--- config.mk ---
export PLATFORM = asap7
export DESIGN_NAME = fetch_queue
export DESIGN_NICKNAME = d
export VERILOG_FILES = /design/src/rtl/fetch_queue.sv
export SDC_FILE = /design/constraint.sdc
export NUM_CORES = 1
export LEC_CHECK = 0
export ABC_CLOCK_PERIOD_IN_PS = 350
export BUFFER_PORTS_ARGS = -buffer_cell BUFx2_ASAP7_75t_R
export CELL_PAD_IN_SITES_DETAIL_PLACEMENT = 1
export CELL_PAD_IN_SITES_GLOBAL_PLACEMENT = 1
export CORE_ASPECT_RATIO = 0.6
export CORE_MARGIN = 0.75
export CORE_UTILIZATION = 49
export CORNER = BC
export CTS_CLUSTER_SIZE = 8
export DETAILED_ROUTE_END_ITERATION = 10
export HOLD_SLACK_MARGIN = 8.0
export PLACE_DENSITY_LB_ADDON = 0.1
export SETUP_SLACK_MARGIN = 20.0
export SLEW_MARGIN = 15
export SYNTH_ARGS = -nofsm -noshare
export SYNTH_HDL_FRONTEND = slang
export SYNTH_SLANG_ARGS = --single-unit
--- constraint.sdc ---
# times in ps, capacitances in fF
create_clock -name clk -period 350 [get_ports clk]
set_input_delay 35 -clock clk [delete_from_list [all_inputs] [get_ports clk]]
set_output_delay 35 -clock clk [all_outputs]
set_load 1 [all_outputs]
--- src/rtl/fetch_queue.sv ---
// Fetch front end: owns the fetch PC, issues sequential 1-cycle imem reads and
// buffers {instr, pc} in a DEPTH-entry FIFO that feeds decode.
module fetch_queue #(
    parameter int               WIDTH    = 32,
    parameter int               DEPTH    = 4,
    parameter logic [WIDTH-1:0] RESET_PC = '0
) (
    input  logic                     clk,
    input  logic                     rst,
    input  logic                     PCsrc_E,
    input  logic [WIDTH-1:0]         PCTarget_E,
    input  logic                     stall_D,
    output logic                     imem_req,
    output logic [WIDTH-1:0]         imem_addr,
    input  logic [WIDTH-1:0]         imem_rdata,
    output logic [WIDTH-1:0]         instr_F,
    output logic [WIDTH-1:0]         PC_F,
    output logic [WIDTH-1:0]         PCPlus4_F,
    output logic                     valid_F,
    output logic [$clog2(DEPTH):0]   count
);
    localparam int PW = $clog2(DEPTH);
    localparam int CW = PW + 1;
    localparam logic [WIDTH-1:0] NOP = WIDTH'(32'h0000_0013);

    logic [WIDTH-1:0]             fetch_pc;
    logic [WIDTH-1:0]             req_pc;
    logic [WIDTH-1:0]             last_pc;
    logic                         inflight;
    logic [PW-1:0]                rd_ptr;
    logic [PW-1:0]                wr_ptr;
    logic [DEPTH-1:0][WIDTH-1:0]  buf_instr;
    logic [DEPTH-1:0][WIDTH-1:0]  buf_pc;
    logic                         push;
    logic                         pop;

    // Reserve a slot for the in-flight word; a same-cycle pop is not credited.
    assign imem_req  = rst && !PCsrc_E && ((count + CW'(inflight)) < CW'(DEPTH));
    assign imem_addr = fetch_pc;
    assign valid_F   = (count != '0);
    assign push      = inflight && !PCsrc_E;
    assign pop       = valid_F && !stall_D && !PCsrc_E;
    assign instr_F   = valid_F ? buf_instr[rd_ptr] : NOP;
    assign PC_F      = valid_F ? buf_pc[rd_ptr] : last_pc;
    assign PCPlus4_F = PC_F + WIDTH'(4);

    always_ff @(posedge clk or negedge rst) begin
        if (!rst) begin
            fetch_pc  <= RESET_PC;
            req_pc    <= '0;
            last_pc   <= '0;
            inflight  <= 1'b0;
            rd_ptr    <= '0;
            wr_ptr    <= '0;
            count     <= '0;
            buf_instr <= '0;
            buf_pc    <= '0;
        end else if (PCsrc_E) begin
            // Redirect drops queued entries and any response landing this cycle.
            fetch_pc <= PCTarget_E;
            inflight <= 1'b0;
            rd_ptr   <= '0;
            wr_ptr   <= '0;
            count    <= '0;
        end else begin
            inflight <= imem_req;
            if (imem_req) begin
                fetch_pc <= fetch_pc + WIDTH'(4);
                req_pc   <= fetch_pc;
            end
            if (push) begin
                buf_instr[wr_ptr] <= imem_rdata;
                buf_pc[wr_ptr]    <= req_pc;
                wr_ptr            <= wr_ptr + PW'(1);
            end
            if (pop)
                rd_ptr <= rd_ptr + PW'(1);
            if (valid_F)
                last_pc <= buf_pc[rd_ptr];
            case ({push, pop})
                2'b10:   count <= count + CW'(1);
                2'b01:   count <= count - CW'(1);
                default: count <= count;
            endcase
        end
    end
endmodule

Yosys cells after proc, flatten, opt, wreduce, memory -nomap -nowiden

Cells that the tools add are included.

Register bits after elaboration: 360
Input port bits: 68
Output and inout port bits: 133
Logic and storage cells: 63

Add/sub/neg operators: 7
$lt $le $gt $ge: 4
Equal/unequal tests: 2
Muxes and demuxes: 19
Bitwise logic cells: 1
Reductions and logical operators: 15

Operators by type and width:

| cell                                                 | count |
|---|---|
| bitwise mux 128 bit                                  | 2 |
| 2-to-1 mux 32 bit                                    | 7 |
| binary-select mux 32 bit (select 2 bit)              | 2 |
| adder 32 x 3 -> 32 bit (second input constant)       | 2 |
| demux 32 bit (select 2 bit)                          | 1 |
| 2-to-1 mux 2 bit                                     | 4 |
| logical AND 1 bit                                    | 6 |
| < comparator 2 x 3 -> 1 bit (second input constant)  | 2 |
| case mux 3 bit (2 select lines)                      | 1 |
| nonzero test 2 bit                                   | 3 |
| nonzero test 3 bit                                   | 2 |
| adder 2 x 1 -> 2 bit (second input constant)         | 2 |
| AND reduction 2 bit                                  | 2 |
| adder 3 x 1 -> 3 bit                                 | 1 |
| adder 3 x 1 -> 3 bit (second input constant)         | 1 |
| < comparator 3 bit (second input constant)           | 1 |
| 2-to-1 mux 3 bit                                     | 1 |
| subtractor 3 x 1 -> 3 bit (second input constant)    | 1 |
| == test 2 x 1 -> 1 bit (second input constant)       | 1 |
| == test 2 bit (second input constant)                | 1 |
| >= comparator 2 x 1 -> 1 bit (second input constant) | 1 |
| zero test 1 bit                                      | 2 |
| 2-to-1 mux 1 bit                                     | 1 |
| inverter 1 bit                                       | 1 |

Logic depth before layout (Yosys ltp)

Gate-level depths: netlist (run 1).

Depth in word-level cells: 6
Depth in mapped cells: 13
Mapped depth without buffers: 9

Least setup slack after synthesis (run 1)

No wires, ideal clock.

Kind: register to register
Start: register count[1]
End: register count[2]
Data arrival time: 293.6 ps
Data required time: 335.1 ps
Setup slack: 41.6 ps
Stages on the path, launching flop included: 14
Buffers on the path: 4
Period minus slack after synthesis: 308.4 ps
Cells stage by stage: DFFASRHQNx1 -> AND3x1 -> BUFx3 -> BUFx6f -> INVx2 -> NAND2x1 -> BUFx2 -> BUFx2 -> OR3x1 -> FAx1 -> OR4x1 -> OA21x2 -> XNOR2x2 -> NOR2x1

Word-level cells in the longest chain between the ends: 6
Elaborated cells between the ends (all ways): 10

Ends and longest elaborated chain:

| item                                                           | RTL line | text |
|---|---|---|
| start: declaration                                             | 20       | `output logic [$clog2(DEPTH):0] count` |
| start signal: assignment                                       | 81       | `2'b10: count <= count + CW'(1);` |
| start signal: assignment                                       | 82       | `2'b01: count <= count - CW'(1);` |
| start signal: assignment                                       | 83       | `default: count <= count;` |
| nonzero test 3 bit                                             | 40       | `assign valid_F = (count != '0);` |
| logical AND 1 bit (2 in a row)                                 | 42       | `assign pop = valid_F && !stall_D && !PCsrc_E;` |
| == test 2 x 1 -> 1 bit / == test 2 bit (equally long branches) | 80       | `case ({push, pop})` |
| case mux 3 bit (2 select lines)                                | 80       |  |
| 2-to-1 mux 3 bit                                               | 58       | `end else if (PCsrc_E) begin` |

Parallel ways exist; a longest one is shown, timed or not.
A chain may end at the register's enable or synchronous reset.

Worst setup path in the final report (run 1)

Start: register count[1]
End: output port PCPlus4_F[14]

Word-level cells in the longest chain between the ends: 3

Ends and longest elaborated chain:

| item                   | RTL line | text |
|---|---|---|
| nonzero test 3 bit     | 40       |  |
| 2-to-1 mux 32 bit      | -        |  |
| adder 32 x 3 -> 32 bit | 45       | `assign PCPlus4_F = PC_F + WIDTH'(4);` |
| end: declaration       | 18       | `output logic [WIDTH-1:0] PCPlus4_F,` |

No other way between the ends.

==> summary.md, run 1 <==
| Metric | Value |
|---|---|
| CP endpoint | PCPlus4_F[14] |
| Vias post-DR | 22,370 |
| Global route overflow | 0 |
| Initial DRC count | 496 |
| Post-DP HPWL | 4672 um |
| Psw | 3.416 mW |
| DR vias/cell | 7.551 |
| IO Port Bufs | 200 |
| Io pins | 201 |
| Crit-path cells | AND3x4 > BUFx6f > BUFx12f > NAND2x1 > OA31x2 > AND4x2 > AND3x4 > BUFx6f > AND3x1 > XOR2x2 > BUFx3 |
| Final worst path period need | 383.1 ps |
| Tot GR Track Use | 13.59% |
| Synthesis-to-layout area growth | 25.86% |
| Relative slew slack | 33.00% |
| Leak pwr | 208.0 nW |
| TritonCTS clock tree | built |
| Ant diodes | 0 |
| Chip Height | 20.18 um |
| Crit Path Max Fanout | 8 |
| Synthesized area per cell | 0.1443 um^2 |
| Final setup fails | 26 |
| Clock sinks | 360 |
| Switching share of power | 35.94% |
| Nets | 2,859 |
| VDD IR max | 7858 uV |
| Sequential share of power | 28.8% |
| Critical Path Source Type | register |
| GP Congestion | 0.5701 |
| Core area | 571.1 um^2 |
| F_max | 2611 MHz |
| Unrepaired setup endpoints after global routing | true |
| Fill cell count | 4,176 |
| RR Startpoint | count[2] |
| Critical path class | reg2out |
| Post-Syn Instances | 1,975 |
| Worst Skew | 8.866 ps |
| Die X | 32.64 um |
| R2r setup slk | 18 ps |
| Max incr delay on CP | 45 ps |
| Pin count of the biggest net entering global routing | 110 |
| Post-synthesis sequential area ratio | 47.87% |
| Vias in the first global route | 20,260 |
| Antenna Violating Nets Remaining | 0 |
| Distinct cells, synth | 44 |
| Setup crit start | count[1] |
| Crit. End Element | output pin |
| R2R cell count | 11 |
| Final wirelength | 7640 um |
| Clock root cell | BUFx8 |
| # rows | 68 |
| Reg2reg end | last_pc[28] |
| Failing checks | negative setup slack |
| Period utilization | 109.4% |
| Internal | 6.088 mW |
| Status | finished with violations |
| Worst-Skew Late Latency | 78 ps |
| Die area | 658.7 um^2 |
| Clk network pwr share | 20.9% |
| HP Class | in2reg |
| Synthesized flop and latch total | 360 |
| H-tree depth | 2 |
| Critical Path RT | 315 ps |
| First-pass GRT wire length | 11,440 um |
| Syn. warnings | 1 |
| Hold Vio Cnt, Final | 0 |
| Drt wl/cell | 2.579 um |
| Gate power share | 50.3% |
| Clock Path Buffers | 3 |
| CTS buffer count | 50 |
| Slowest CP cell | DFFASRHQNx1 |
| Arrival time at the worst endpoint | 348 ps |
| Final worst-path setup slack | -33.06 ps |
| Final Util | 62.82% |
| Starting Density | 49.92% |
| Total power | 9.504 mW |
| Layout cell share with drive strength beyond 1 | 41.67% |
| Max Slew Vio Count | 0 |
| Worst-path clk slew | 9 ps |
| DRC violation count after routing | 0 |
| Number of max-cap violations | 0 |
| Power per cell area | 26,490 mW/mm^2 |
| Synthesized cell area | 285.1 um^2 |
| Worst-margin pin slew | 214.4 ps |
| Detailed Routing Iterations Pass 1 | 4 |
## repair_timing
action	4_1_cts	5_1_grt
setup endpoints to repair	71	52
gates resized for setup	69	31
endpoints found under the hold margin	204	21
setup buffers	13	20
pin swaps	27	26
cloned	11	5
hold buffers	246	1
## state kept, by name, indices dropped and copies added (netlist names), 2 cells and up
name	cells
req_pc	32
imem_addr	32
buf_instr	128
wr_ptr	2
last_pc	32
buf_pc	128
rd_ptr	2
count	3
## how the worst min path moves through the flow
stage                         startpoint            end  slack [ps]  depth (start not counted)
after floorplan                      rst   buf_instr[0]          18                          0
after CTS                 imem_rdata[18]  buf_instr[18]           8                          5
final                     PCTarget_E[25]  imem_addr[25]          12                          5
after global routing       PCTarget_E[3]   imem_addr[3]           9                          5
after detailed placement      buf_pc[33]     buf_pc[33]          40                          1
after global placement               rst  imem_addr[20]          39                          1
## per-layer routing
metal | up-vias | part of all wire, % | wire [um] | GRT usage [%]
M7 | - | 0 | 0 | 0
M5 | 0 | 2.5 | 192 | 2.550
M6 | 0 | 0 | 0 | 0
M2 | 12730 | 40 | 3048 | 35.16
M3 | 1615 | 45 | 3454 | 25.49
M1 | 7800 | - | - | -
M4 | 224 | 12 | 944 | 3.841
## layout make-up
cell class              count  area [um^2]  area share (%)
well taps                 171        4.986           1.390
inverters                 190        8.398           2.341
clock inverters             2       0.7582          0.2113
clock buffers              51        15.63           4.357
flip-flops and latches    360        136.5           38.04
tie cells                 360        15.75           4.389
multi-input cells        1280        130.2           36.30
repair buffers            548        46.55           12.98
## power groups by stage
stage | logic (mW) | clock network, mW | registers (mW)
after detailed placement | 4.20 | 0 | 2.75
after CTS | 4.56 | 1.98 | 2.73
after global routing | 4.96 | 2.05 | 2.77
after global placement | 4.16 | 0 | 2.74
after floorplan | 3.30 | 0 | 2.65
final | 4.78 | 1.98 | 2.74
## cells in the final DEF (no fill, tap or decap), types with 7 or more instances in the layout
master and count:
BUFx8 7, BUFx4f 9, XOR2x2 8, BUFx12f 10, AO222x2 7, BUFx3 61
NAND2x1 273, TIEHIx1 360, XNOR2x2 15, AND2x2 174, OR3x1 32, OR2x2 12
AND3x4 10, INVx1 186, AND3x1 17, AOI21x1 80, OA21x2 152, AND4x1 8
BUFx16f 50, BUFx2 433, NAND2x2 7, OA211x2 123, NOR2x1 80, AO32x1 16
OR4x1 8, OA31x2 21, AO21x1 182, DFFASRHQNx1 360, BUFx6f 21
## worst max-delay path, delay by kind of cell, from the launching register on
family	cells	cell delay, ps
AND/OR/NAND/NOR	5	111
buffers and inverters	4	58
AO/OA/AOI/OAI	1	27
flip-flops	1	45
XOR/XNOR	1	24
## Yosys cell counts (all sizes together)
library cell  number  area, um^2
DFFASRHQN        360       136.5
NAND2            280       24.49
INV              190       8.325
AO21             182       15.92
AND2             175       15.31
OA21             152       15.51
BUF              144       11.63
OA211            123       14.35
AOI21             80       9.331
NOR2              80       6.998
OR3               39       3.587
AND3              32       2.916
OA31              21       4.593
AO32              16       1.866
OR2               16       1.516
XNOR2             15       2.406
XOR2              14       2.333
OR4               11       1.166
AND4               9      0.9185
AO221              8       1.181
AO222              7       1.225
OR5                5      0.5978
OAI21              4      0.4666
OA22               3      0.4374
AND5               2      0.4082
NOR3               2      0.3208
AO22               1      0.1312
FA                 1      0.2041
NAND3              1      0.1604
OA221              1      0.2333
TIEHI              1     0.04374
## stage by stage
stage | TNS [ps] | hold slack [ps] | worst slack (ps) | cells | area [um^2]
final | -666.9 | 12.19 | -33.06 | 2962 | 358.8
after global routing | -886.2 | 8.686 | -40.68 | 2962 | 358.8
after CTS | -595.3 | 8.147 | -32.28 | 2934 | 354.1
after detailed placement | 0 | 39.83 | 5.788 | 2611 | 314.7
after global placement | 0 | 39.13 | 11.60 | 2611 | 314.7
after floorplan | 0 | 18.10 | 41.56 | 2334 | 300.8
## logic make-up (layout without fill, tap and decap cells)
logic type / after synthesis / count (layout) / synth area share (%)
AO/OA/AOI/OAI: 598 / 598 / 22.89
adder cells (fa/ha/maj): 1 / 1 / 0.07161
buffers and inverters: 334 / 791 / 7.002
other: 1 / 360 / 0.01534
flip-flops: 360 / 360 / 47.87
XOR/XNOR: 29 / 29 / 1.662
AND/OR/NAND/NOR: 652 / 652 / 20.48
(Power assumes the default switching activity.)
==> inputs of run 2 (changes only) <==
--- a/config.mk
+++ b/config.mk
@@ -6,15 +6,15 @@
 export NUM_CORES = 1
 export LEC_CHECK = 0
 export ABC_CLOCK_PERIOD_IN_PS = 350
-export BUFFER_PORTS_ARGS = -buffer_cell BUFx2_ASAP7_75t_R
 export CELL_PAD_IN_SITES_DETAIL_PLACEMENT = 1
 export CELL_PAD_IN_SITES_GLOBAL_PLACEMENT = 1
 export CORE_ASPECT_RATIO = 0.6
 export CORE_MARGIN = 0.75
-export CORE_UTILIZATION = 49
+export CORE_UTILIZATION = 52
 export CORNER = BC
 export CTS_CLUSTER_SIZE = 8
 export DETAILED_ROUTE_END_ITERATION = 10
+export DONT_BUFFER_PORTS = 1
 export HOLD_SLACK_MARGIN = 8.0
 export PLACE_DENSITY_LB_ADDON = 0.1
 export SETUP_SLACK_MARGIN = 20.0
==> run 2 against run 1 <==
The flow still finishes with violations (negative setup slack). Clock power about the same. Sequential power about the same. Worst setup slack improved by 9.9 ps. First-iteration DRC count increased by 16%. Wire length increased by 0.37%. Sequential share of layout area increased by 1.2 points. Combinational power decreased by 11%. Count of clock-buffer cells in the layout unchanged. Worst hold slack got worse by 2.2 ps.
==> summary.md, run 2 (synthesis results as in run 1) <==
| Metric | Value |
|---|---|
| DR vias/cell | 7.715 (+2.2%) |
| Antenna Violating Nets Remaining | 0 (unchanged) |
| Die area | 623.0 um^2 (-5.4%) |
| Critical Path RT | 315 ps (about the same) |
| IO Port Bufs | 0 (-100%) |
| Final Util | 64.59% (+1.8 points) |
| Io pins | 201 (unchanged) |
| Vias in the first global route | 20,160 (-0.46%) |
| F_max | 2680 MHz (+2.7%) |
| Core area | 537.9 um^2 (-5.8%) |
| Detailed Routing Iterations Pass 1 | 4 (unchanged) |
| Crit Path Max Fanout | 7 (-1) |
| Final worst-path setup slack | -23.12 ps (+9.938 ps) |
| Clock Path Buffers | 3 (unchanged) |
| Die X | 31.73 um (-2.8%) |
| Final setup fails | 25 (-3.8%) |
| Leak pwr | 197.8 nW (-4.9%) |
| Hold_ws | 9.943 ps (-2.242 ps) |
| VDD IR max | 8615 uV (+9.6%) |
| Area taken by multi-input logic gates | 129.7 um^2 (-0.39%) |
| Power per cell area | 25,850 mW/mm^2 (-2.4%) |
| Relative slew slack | 28.09% (-4.9 points) |
| HP Class | in2async |
| Reg area | 136.5 um^2 (unchanged) |
| Top flop regs | buf_instr (128), buf_pc (128) |
| Hold Vio Cnt, Final | 0 (unchanged) |
| Ant diodes | 0 (unchanged) |
| Final worst path period need | 373.1 ps (-9.938 ps) |
| Most frequent cells in the layout | DFFASRHQNx1, TIEHIx1, BUFx2 |
| Post-DP HPWL | 4587 um (-1.8%) |
| Max Slew Vio Count | 0 (unchanged) |
| Chip Height | 19.64 um (-2.7%) |
| R2r setup slk | 43 ps (+25 ps) |
| Worst-margin pin slew | 230.1 ps (+15.74 ps) |
| Post-Place Cells | 2,413 (-7.6%) |
| Drt wl/cell | 2.711 um (+5.1%) |
| Status | finished with violations |
| Initial DRC count | 575 (+16%) |
| Failing checks | negative setup slack |
| DRC violation count after routing | 0 (unchanged) |
| TritonCTS clock tree | built |
| Tot GR Track Use | 14.62% (+1.0 points) |
| Global route overflow | 0 (unchanged) |
| Synthesis-to-layout area growth | 21.89% |
| Worst-Skew Late Latency | 76 ps (-3 ps) |
| Nets | 2,730 (-4.5%) |
| Sum Neg Setup Slack | -375.3 ps (+291.6 ps) |
| Critical path class | reg2out |
| # rows | 66 (-2.9%) |
| Worst-path clk slew | 8 ps (about the same) |
| Worst Skew | 8.279 ps (-0.5869 ps) |
| H-tree depth | 2 (unchanged) |
| Layout cell share with drive strength beyond 1 | 38.62% (-3.1 points) |
| Starting Density | 52.99% (+3.1 points) |
| Fill cell count | 3,904 (-6.5%) |
| Crit. End Element | output pin |
| Critical Path Source Type | register |
| Period utilization | 106.6% (-2.8 points) |
| First-pass GRT wire length | 11,540 um (+0.91%) |
| Total power | 8.983 mW (-5.5%) |
| Clock root cell | BUFx8 |
| CTS buffer count | 50 (unchanged) |
| Final wirelength | 7668 um (+0.37%) |
| Vias post-DR | 21,820 (-2.5%) |
| GP Congestion | 0.5660 (-0.72%) |
| Pin count of the biggest net entering global routing | 205 (+86%) |
| Arrival time at the worst endpoint | 338 ps (-10 ps) |
| Number of max-cap violations | 0 (unchanged) |
| Unrepaired setup endpoints after global routing | true |
| Count of non-filler cells in the finished layout | 2,828 (-4.5%) |
| Clock sinks | 360 (unchanged) |
[run 2: cell types whose count changed in the layout (fill, tap and decap cells not counted), sizes merged]
cell	before	now
BUF	599	470
[run 2: area by class of cell]
cell class	count	area share (%)
sequential	360	39.28
multi-input combinational	1280	37.33
timing repair buffer	419	10.36
tie	360	4.532
clock buffer	51	4.498
inverter	190	2.396
tap	166	1.393
clock inverter	2	0.2182
[run 2: final timing paths]
check                                     end  cells after the start      startpoint
worst max-delay path            PCPlus4_F[14]                     10       rd_ptr[0]
worst min-delay path            imem_addr[31]                      4             rst
worst max register to register  imem_addr[23]                     10        inflight
worst min register to register     buf_pc[32]                      1      buf_pc[32]
max in group asynchronous         buf_pc[114]                      5             rst
min in group clk                buf_instr[18]                      5  imem_rdata[18]
[run 2: power breakdown]
group | switching, mW | total [mW] | leakage [nW] | internal (mW)
clock network | 0.700 | 1.98 | 16.2 | 1.28
registers | 0.535 | 2.74 | 42.1 | 2.21
logic | 2.06 | 4.26 | 139 | 2.20
total | 3.29 | 8.98 | 198 | 5.69
[run 2: metal layers]
layer	track usage (%)	wire, um	share of wire, %
M2	37.19	2897	38
M3	28.00	3548	46
M4	4.264	1002	13
M5	2.615	220	2.9
M6	0	0	0
M7	0	0	0
[run 2: repair_timing]
item                                   4_1_cts  5_1_grt
setup buffers                                9        5
endpoints found under the hold margin      527        1
gates cloned                                 8        1
setup endpoints to repair                   43       43
pin swaps                                   17       26
hold buffers                               336        1
gates resized for setup                     45       29
[run 2: worst max-delay path: stages, from the launching register on]
cell	delay (ps)
DFFASRHQNx1	46
BUFx3	23
BUFx12f	17
NAND2x1	9
OA211x2	22
OA31x2	28
AND4x1	29
AND3x4	26
BUFx6f	16
AND3x1	18
XOR2x2	25
[run 2: through the flow]
stage	instance area [um^2]	setup slack, ps
after global placement	300.7	31.29
final	347.5	-23.12
after floorplan	300.8	41.56
after CTS	344.8	-21.89
after detailed placement	300.7	30.96
after global routing	347.5	-30.56
